$ cat config.mk
export PLATFORM = asap7
export DESIGN_NAME = mips_exec_sequencer
export DESIGN_NICKNAME = d
export VERILOG_FILES = /design/src/rtl/mips_pkg.sv /design/src/rtl/mips_regfile.sv /design/src/rtl/mips_exec_sequencer.sv
export SDC_FILE = /design/constraint.sdc
export NUM_CORES = 2
export LEC_CHECK = 0
export BUFFER_PORTS_ARGS = -buffer_cell BUFx2_ASAP7_75t_R
export CAP_MARGIN = 20
export CORE_AREA = 1 1 53.8 43.5
export CORNER = BC
export CTS_CLUSTER_SIZE = 8
export DETAILED_ROUTE_END_ITERATION = 6
export DIE_AREA = 0 0 54.8 44.5
export PLACE_DENSITY = 0.74
export SLEW_MARGIN = 30
export SYNTH_ARGS = -nofsm -noshare
export SYNTH_HDL_FRONTEND = slang
export SYNTH_SLANG_ARGS = --single-unit
$ cat constraint.sdc
# times in ps, capacitances in fF
create_clock -name clk -period 580 [get_ports clk]
set_input_delay 58 -clock clk [delete_from_list [all_inputs] [get_ports clk]]
set_output_delay 58 -clock clk [all_outputs]
set_load 0.5 [all_outputs]
$ cat src/rtl/mips_pkg.sv
// mips_pkg: shared instruction-field positions, opcodes and sequencer states.
// No ports; imported by mips_regfile and mips_exec_sequencer.
package mips_pkg;

  localparam int OPC_MSB   = 31;
  localparam int OPC_LSB   = 26;
  localparam int RS_MSB    = 25;
  localparam int RS_LSB    = 21;
  localparam int RT_MSB    = 20;
  localparam int RT_LSB    = 16;
  localparam int RD_MSB    = 15;
  localparam int RD_LSB    = 11;
  localparam int SHAMT_MSB = 10;
  localparam int SHAMT_LSB = 6;
  localparam int FUNCT_MSB = 5;
  localparam int FUNCT_LSB = 0;

  localparam logic [5:0] OPC_RTYPE = 6'h00;
  localparam logic [5:0] OPC_HALT  = 6'h3F;

  typedef enum logic [2:0] {
    ST_IDLE,
    ST_FETCH,
    ST_DECODE,
    ST_EXEC,
    ST_WB,
    ST_DONE
  } state_e;

endpackage

$ cat src/rtl/mips_regfile.sv
// mips_regfile: 32x32 register file, one sync write port, three comb reads.
// Ports: clk, rst_n, we/waddr/wdata, rs/rt/dbg addr in, rs/rt/dbg data out.
module mips_regfile
  import mips_pkg::*;
(
  input  logic        clk,
  input  logic        rst_n,
  input  logic        we,
  input  logic [4:0]  waddr,
  input  logic [31:0] wdata,
  input  logic [4:0]  rs_addr,
  input  logic [4:0]  rt_addr,
  input  logic [4:0]  dbg_addr,
  output logic [31:0] rs_data,
  output logic [31:0] rt_data,
  output logic [31:0] dbg_data
);

  logic [31:0] regs_q [32];
  logic [31:0] regs_d [32];

  always_comb begin
    regs_d = regs_q;
    if (we && (waddr != 5'd0)) begin
      regs_d[waddr] = wdata;
    end
  end

  always_ff @(posedge clk or negedge rst_n) begin
    if (!rst_n) begin
      for (int i = 0; i < 32; i++) begin
        regs_q[i] <= '0;
      end
    end else begin
      regs_q <= regs_d;
    end
  end

  // $0 is hardwired even though its storage is never written.
  assign rs_data  = (rs_addr  == 5'd0) ? '0 : regs_q[rs_addr];
  assign rt_data  = (rt_addr  == 5'd0) ? '0 : regs_q[rt_addr];
  assign dbg_data = (dbg_addr == 5'd0) ? '0 : regs_q[dbg_addr];

endmodule

$ cat src/rtl/mips_exec_sequencer.sv
// mips_exec_sequencer: fetch/decode/exec/writeback loop around a comb core.
// Ports: start/busy/done, imem addr/data, core operands/result, preload, dbg.
module mips_exec_sequencer
  import mips_pkg::*;
#(
  parameter int unsigned PROG_LEN = 16,
  parameter int unsigned ADDR_W   = 8,
  parameter logic [5:0]  HALT_OPC = OPC_HALT
) (
  input  logic              clk,
  input  logic              rst_n,
  input  logic              start,
  output logic              busy,
  output logic              done,
  output logic [ADDR_W-1:0] imem_addr,
  input  logic [31:0]       imem_rdata,
  output logic [31:0]       core_instr,
  output logic [31:0]       core_rs,
  output logic [31:0]       core_rt,
  input  logic [31:0]       core_result,
  input  logic              reg_we,
  input  logic [4:0]        reg_waddr,
  input  logic [31:0]       reg_wdata,
  input  logic [4:0]        dbg_raddr,
  output logic [31:0]       dbg_rdata,
  output logic [15:0]       retired
);

  // One extra bit so PROG_LEN == 2^ADDR_W is reachable.
  localparam logic [ADDR_W:0] PROG_END = (ADDR_W + 1)'(PROG_LEN);
  localparam logic [ADDR_W:0] PC_ONE   = {{ADDR_W{1'b0}}, 1'b1};

  state_e            state_q, state_d;
  logic [ADDR_W-1:0] pc_q, pc_d;
  logic [31:0]       cinstr_q, cinstr_d;
  logic [31:0]       crs_q, crs_d;
  logic [31:0]       crt_q, crt_d;
  logic [31:0]       res_q, res_d;
  logic [15:0]       retired_q, retired_d;

  logic [ADDR_W:0]   pc_inc;
  logic [4:0]        wb_dest;
  logic              rf_we;
  logic [4:0]        rf_waddr;
  logic [31:0]       rf_wdata;
  logic [31:0]       rf_rs;
  logic [31:0]       rf_rt;

  assign pc_inc = {1'b0, pc_q} + PC_ONE;

  // cinstr_q doubles as the instruction register for writeback.
  assign wb_dest =
    (cinstr_q[OPC_MSB:OPC_LSB] == OPC_RTYPE)
      ? cinstr_q[RD_MSB:RD_LSB]
      : cinstr_q[RT_MSB:RT_LSB];

  mips_regfile u_regfile (
    .clk      (clk),
    .rst_n    (rst_n),
    .we       (rf_we),
    .waddr    (rf_waddr),
    .wdata    (rf_wdata),
    .rs_addr  (imem_rdata[RS_MSB:RS_LSB]),
    .rt_addr  (imem_rdata[RT_MSB:RT_LSB]),
    .dbg_addr (dbg_raddr),
    .rs_data  (rf_rs),
    .rt_data  (rf_rt),
    .dbg_data (dbg_rdata)
  );

  always_comb begin
    state_d   = state_q;
    pc_d      = pc_q;
    cinstr_d  = cinstr_q;
    crs_d     = crs_q;
    crt_d     = crt_q;
    res_d     = res_q;
    retired_d = retired_q;
    rf_we     = 1'b0;
    rf_waddr  = reg_waddr;
    rf_wdata  = reg_wdata;
    unique case (state_q)
      ST_IDLE: begin
        rf_we = reg_we;
        if (start) begin
          state_d   = ST_FETCH;
          pc_d      = '0;
          retired_d = '0;
        end
      end
      ST_FETCH: begin
        state_d = ST_DECODE;
      end
      ST_DECODE: begin
        if (imem_rdata[OPC_MSB:OPC_LSB] == HALT_OPC) begin
          state_d = ST_DONE;
        end else begin
          cinstr_d = imem_rdata;
          crs_d    = rf_rs;
          crt_d    = rf_rt;
          state_d  = ST_EXEC;
        end
      end
      ST_EXEC: begin
        res_d   = core_result;
        state_d = ST_WB;
      end
      ST_WB: begin
        rf_we    = (wb_dest != 5'd0);
        rf_waddr = wb_dest;
        rf_wdata = res_q;
        if (retired_q != 16'hFFFF) begin
          retired_d = retired_q + 16'd1;
        end
        pc_d    = pc_inc[ADDR_W-1:0];
        state_d = (pc_inc == PROG_END) ? ST_DONE : ST_FETCH;
      end
      ST_DONE: begin
        rf_we   = reg_we;
        state_d = ST_IDLE;
      end
      default: begin
        state_d = ST_IDLE;
      end
    endcase
  end

  always_ff @(posedge clk or negedge rst_n) begin
    if (!rst_n) begin
      state_q   <= ST_IDLE;
      pc_q      <= '0;
      cinstr_q  <= '0;
      crs_q     <= '0;
      crt_q     <= '0;
      res_q     <= '0;
      retired_q <= '0;
    end else begin
      state_q   <= state_d;
      pc_q      <= pc_d;
      cinstr_q  <= cinstr_d;
      crs_q     <= crs_d;
      crt_q     <= crt_d;
      res_q     <= res_d;
      retired_q <= retired_d;
    end
  end

  assign busy = (state_q == ST_FETCH) || (state_q == ST_DECODE) ||
                (state_q == ST_EXEC)  || (state_q == ST_WB);
  assign done       = (state_q == ST_DONE);
  assign imem_addr  = pc_q;
  assign core_instr = cinstr_q;
  assign core_rs    = crs_q;
  assign core_rt    = crt_q;
  assign retired    = retired_q;

endmodule
==> run_results.csv <==
group,metric,value,unit
placed_design,place.gp.congestion,0.6296,
outcome,status,"finished with violations",
clock_network,clk_path_buf_depth,4,
placed_design,post_dp_cell_area,1247,um^2
logic_synthesis,synthArstFlopShare,100.0,%
worst_setup_path,cp-start-kind,"flip-flop",
timing,rsz0062_at_grt,"no",
power_and_ir_drop,ir_worst_vdd,5.939,mV
final_layout,finalNetCount,10820,
clock_network,cts-buffers-inserted,169,
worst_setup_path,crit_arrival,628,ps
worst_setup_path,crit_path_end_kind,"flip-flop",
timing,worst_pin_slew,426.5,ps
worst_setup_path,critPathSlowestCell,"DFFASRHQNx1",
worst_setup_path,crit_type,"reg -> reg",
final_layout,antenna_cells,0,
timing,setup_viol,0,
timing,maxSlewHeadroom,-33.29,%
logic_synthesis,ys_seq_area_share,35.58,%
floorplanning,ioPinCount,264,
clock_network,cts_root_buf,"BUFx16f",
clock_network,post_cts_resized,0,
detailed_routing,ant_nets,0,
worst_setup_path,path_buf_inv,1,
detailed_routing,route.m3.wl,20400,um
clock_network,cts_max_level,4,
timing,hold_viol,0,
detailed_routing,first_pass_iters,5,
floorplanning,die_area,2439,um^2
timing,fin_setup_tns,0,ps
logic_synthesis,yosysUniqueCellTypes,43,
placed_design,dp_hpwl,27090,um
final_layout,final_layout_size_suffix_gt1_share,33.03,%
global_routing,gr-usage-all-layers,20.99,%
power_and_ir_drop,p_leak,763.8,nW
clock_network,cts_tree,"built",
power_and_ir_drop,power_density,14270,nW/um^2
logic_synthesis,synth_cells,9689,
worst_setup_path,max_stage_delay,84,ps
timing,period_needed,548.3,ps
min_path,hold_class,"in -> reg",
global_routing,grt_pass1_vias,90190,
min_path,min_path_cells,4,
clock_network,clkTransAtPathRegs,9,ps
detailed_routing,viasPerCell,9.704,
worst_setup_path,reg2reg_depth,6,
floorplanning,fp.dieW,54.80,um
worst_setup_path,cpLargestDelayFamily,"simple AND/OR/NAND/NOR gates",
detailed_routing,dr_wl_m4,9916,um
floorplanning,coreArea,2236,um^2
placed_design,port-buffer-count,263,
clock_network,clk_latency,102,ps
detailed_routing,drt_iter0_drc,3718,
detailed_routing,wire_per_inst,3.993,um
global_routing,grt_remaining_overflow,0,
detailed_routing,wl,44680,um
logic_synthesis,synth_flop_cell,"DFFASRHQNx1",
final_layout,area_delta_synth_final,9.658,%
worst_setup_path,crit_chain,"OR2x6 -> AOI22x1 -> AND4x2 -> BUFx6f -> AO21x1 -> OA21x2",
detailed_routing,m2_length,11610,um
final_layout,fin_area,1340,um^2
floorplanning,start_util,54.64,%
logic_synthesis,avgSynthCellArea,0.1261,um^2
final_layout,final_common_cell,"NAND2x1",
floorplanning,die_h,44.50,um
worst_setup_path,cp.required,660,ps
timing,fin_crit_sh,94.54,%
detailed_routing,drc,0,
timing,max_freq,1824,MHz
outcome,violations,"slew limit",
logic_synthesis,yosys_warnings,1,
global_routing,grt_pass1_wl,61350,um
global_routing,grt_max_degree,122,
worst_setup_path,crit_path_max_fanout,95,
floorplanning,rows,157,
logic_synthesis,syn-cell-area,1222,um^2
timing,skew,11.55,ps
timing,slew_violations,76,
detailed_routing,via_count,108600,
final_layout,most-common-layout-cells,"NAND2x1, AO21x1, OA211x2, DFFASRHQNx1, TIEHIx1",
clock_network,clock_sinks,1147,
logic_synthesis,synth.ff_latch_count,1147,
job,drv_cap,0,
worst_setup_path,cp.depth,6,
-- through the flow --
| stage | hold WS [ps] | setup WS, ps | power (W) | instances | util [%] |
|---|---|---|---|---|---|
| after floorplan | 37.27 | 280.2 | 0.01244 | 10840 | - |
| after global placement | 39.18 | 122.0 | 0.01347 | 10790 | 55.74 |
| after detailed placement | 39.81 | 126.4 | 0.01359 | 10790 | 55.75 |
| after CTS | 0.1632 | 118.5 | 0.01890 | 11180 | 59.76 |
| after global routing | 10.84 | 70.01 | 0.01948 | 11190 | 59.92 |
| final | 15.05 | 31.66 | 0.01913 | 11190 | 59.92 |
-- worst register-to-register path, stage delays in order, from the launching register on --
cell	delay (ps)
DFFASRHQNx1	84
OR2x6	64
AOI22x1	58
AND4x2	79
BUFx6f	54
AO21x1	170
OA21x2	17
-- state kept, by name, indices dropped and copies added, names as in the netlist --
signal / count
core_instr: 32
core_rs: 32
core_rt: 32
imem_addr: 8
res_q: 32
retired: 16
state_q: 3
u_regfile.regs_q: 992
-- logic make-up after synthesis --
logic type | count (synthesis) | share of synthesized area [%]
simple gates | 2778 | 20.03
buf+inv | 1760 | 9.670
flops | 1147 | 35.58
other cells | 1 | 0.003580
xor+xnor | 9 | 0.1181
compound gates | 3994 | 34.59
-- routing by layer --
metal  global-route usage [%]  up-vias  part of all wire [%]
M7                     0.2251        -                  0.14
M6                     0.3075       12                  0.25
M5                      7.053       63                   5.8
M4                      11.54     1851                    22
M3                      40.65    13630                    46
M2                      44.39    58450                    26
M1                          -    34570                     -
-- Yosys cell counts (38+ instances only) --
| cell type | n | area [um^2] |
|---|---|---|
| NAND2x1 | 1446 | 126.5 |
| AO21x1 | 1219 | 106.6 |
| OA211x2 | 1197 | 139.6 |
| DFFASRHQNx1 | 1147 | 434.8 |
| OA21x2 | 1020 | 104.1 |
| BUFx2 | 805 | 58.68 |
| INVx1 | 740 | 32.37 |
| OR3x1 | 405 | 35.43 |
| AND3x1 | 279 | 24.41 |
| AOI21x1 | 279 | 32.54 |
| NOR2x1 | 247 | 21.61 |
| AND2x2 | 226 | 19.77 |
| BUFx3 | 130 | 11.37 |
| AO221x1 | 127 | 18.52 |
| OR2x2 | 123 | 10.76 |
| OAI22x1 | 55 | 8.019 |
| OAI21x1 | 38 | 4.432 |
-- final cells by class --
cell class,count,area (um^2)
Clock buffer,171,72.81
Sequential cell,1147,434.8
Inverter,740,32.63
Fill cell,11450,896.5
Clock inverter,7,1.429
Tie cell,1147,50.17
Tap cell,473,13.79
Timing Repair Buffer,723,64.75
Multi-Input combinational cell,6781,669.6
-- report_power, final --
part	internal [W]	switching [W]	total (W)
Clock	0.00381	0.00146	0.00526
Combinational	0.00397	0.00358	0.00755
Sequential	0.00490	0.00141	0.00631
Total	0.0127	0.00645	0.0191
-- what timing repair did --
action | in CTS | in global routing
setup endpoints to repair | 0 | 0
setup buffers | 0 | 0
hold buffers | 211 | 0
hold endpoints to repair | 159 | 0
-- final timing paths --
path / from / slack (ps) / end
worst min register to register: core_rs[29] / 40 / core_rs[29]
worst max-delay path: state_q[2] / 32 / u_regfile.regs_q[742]
worst max register to register: state_q[2] / 32 / u_regfile.regs_q[742]
worst min-delay path: start / 15 / state_q[0]
max in group asynchronous: rst_n / 373 / u_regfile.regs_q[70]
min in group asynchronous: rst_n / 24 / u_regfile.regs_q[103]
(Power assumes the default switching activity.)
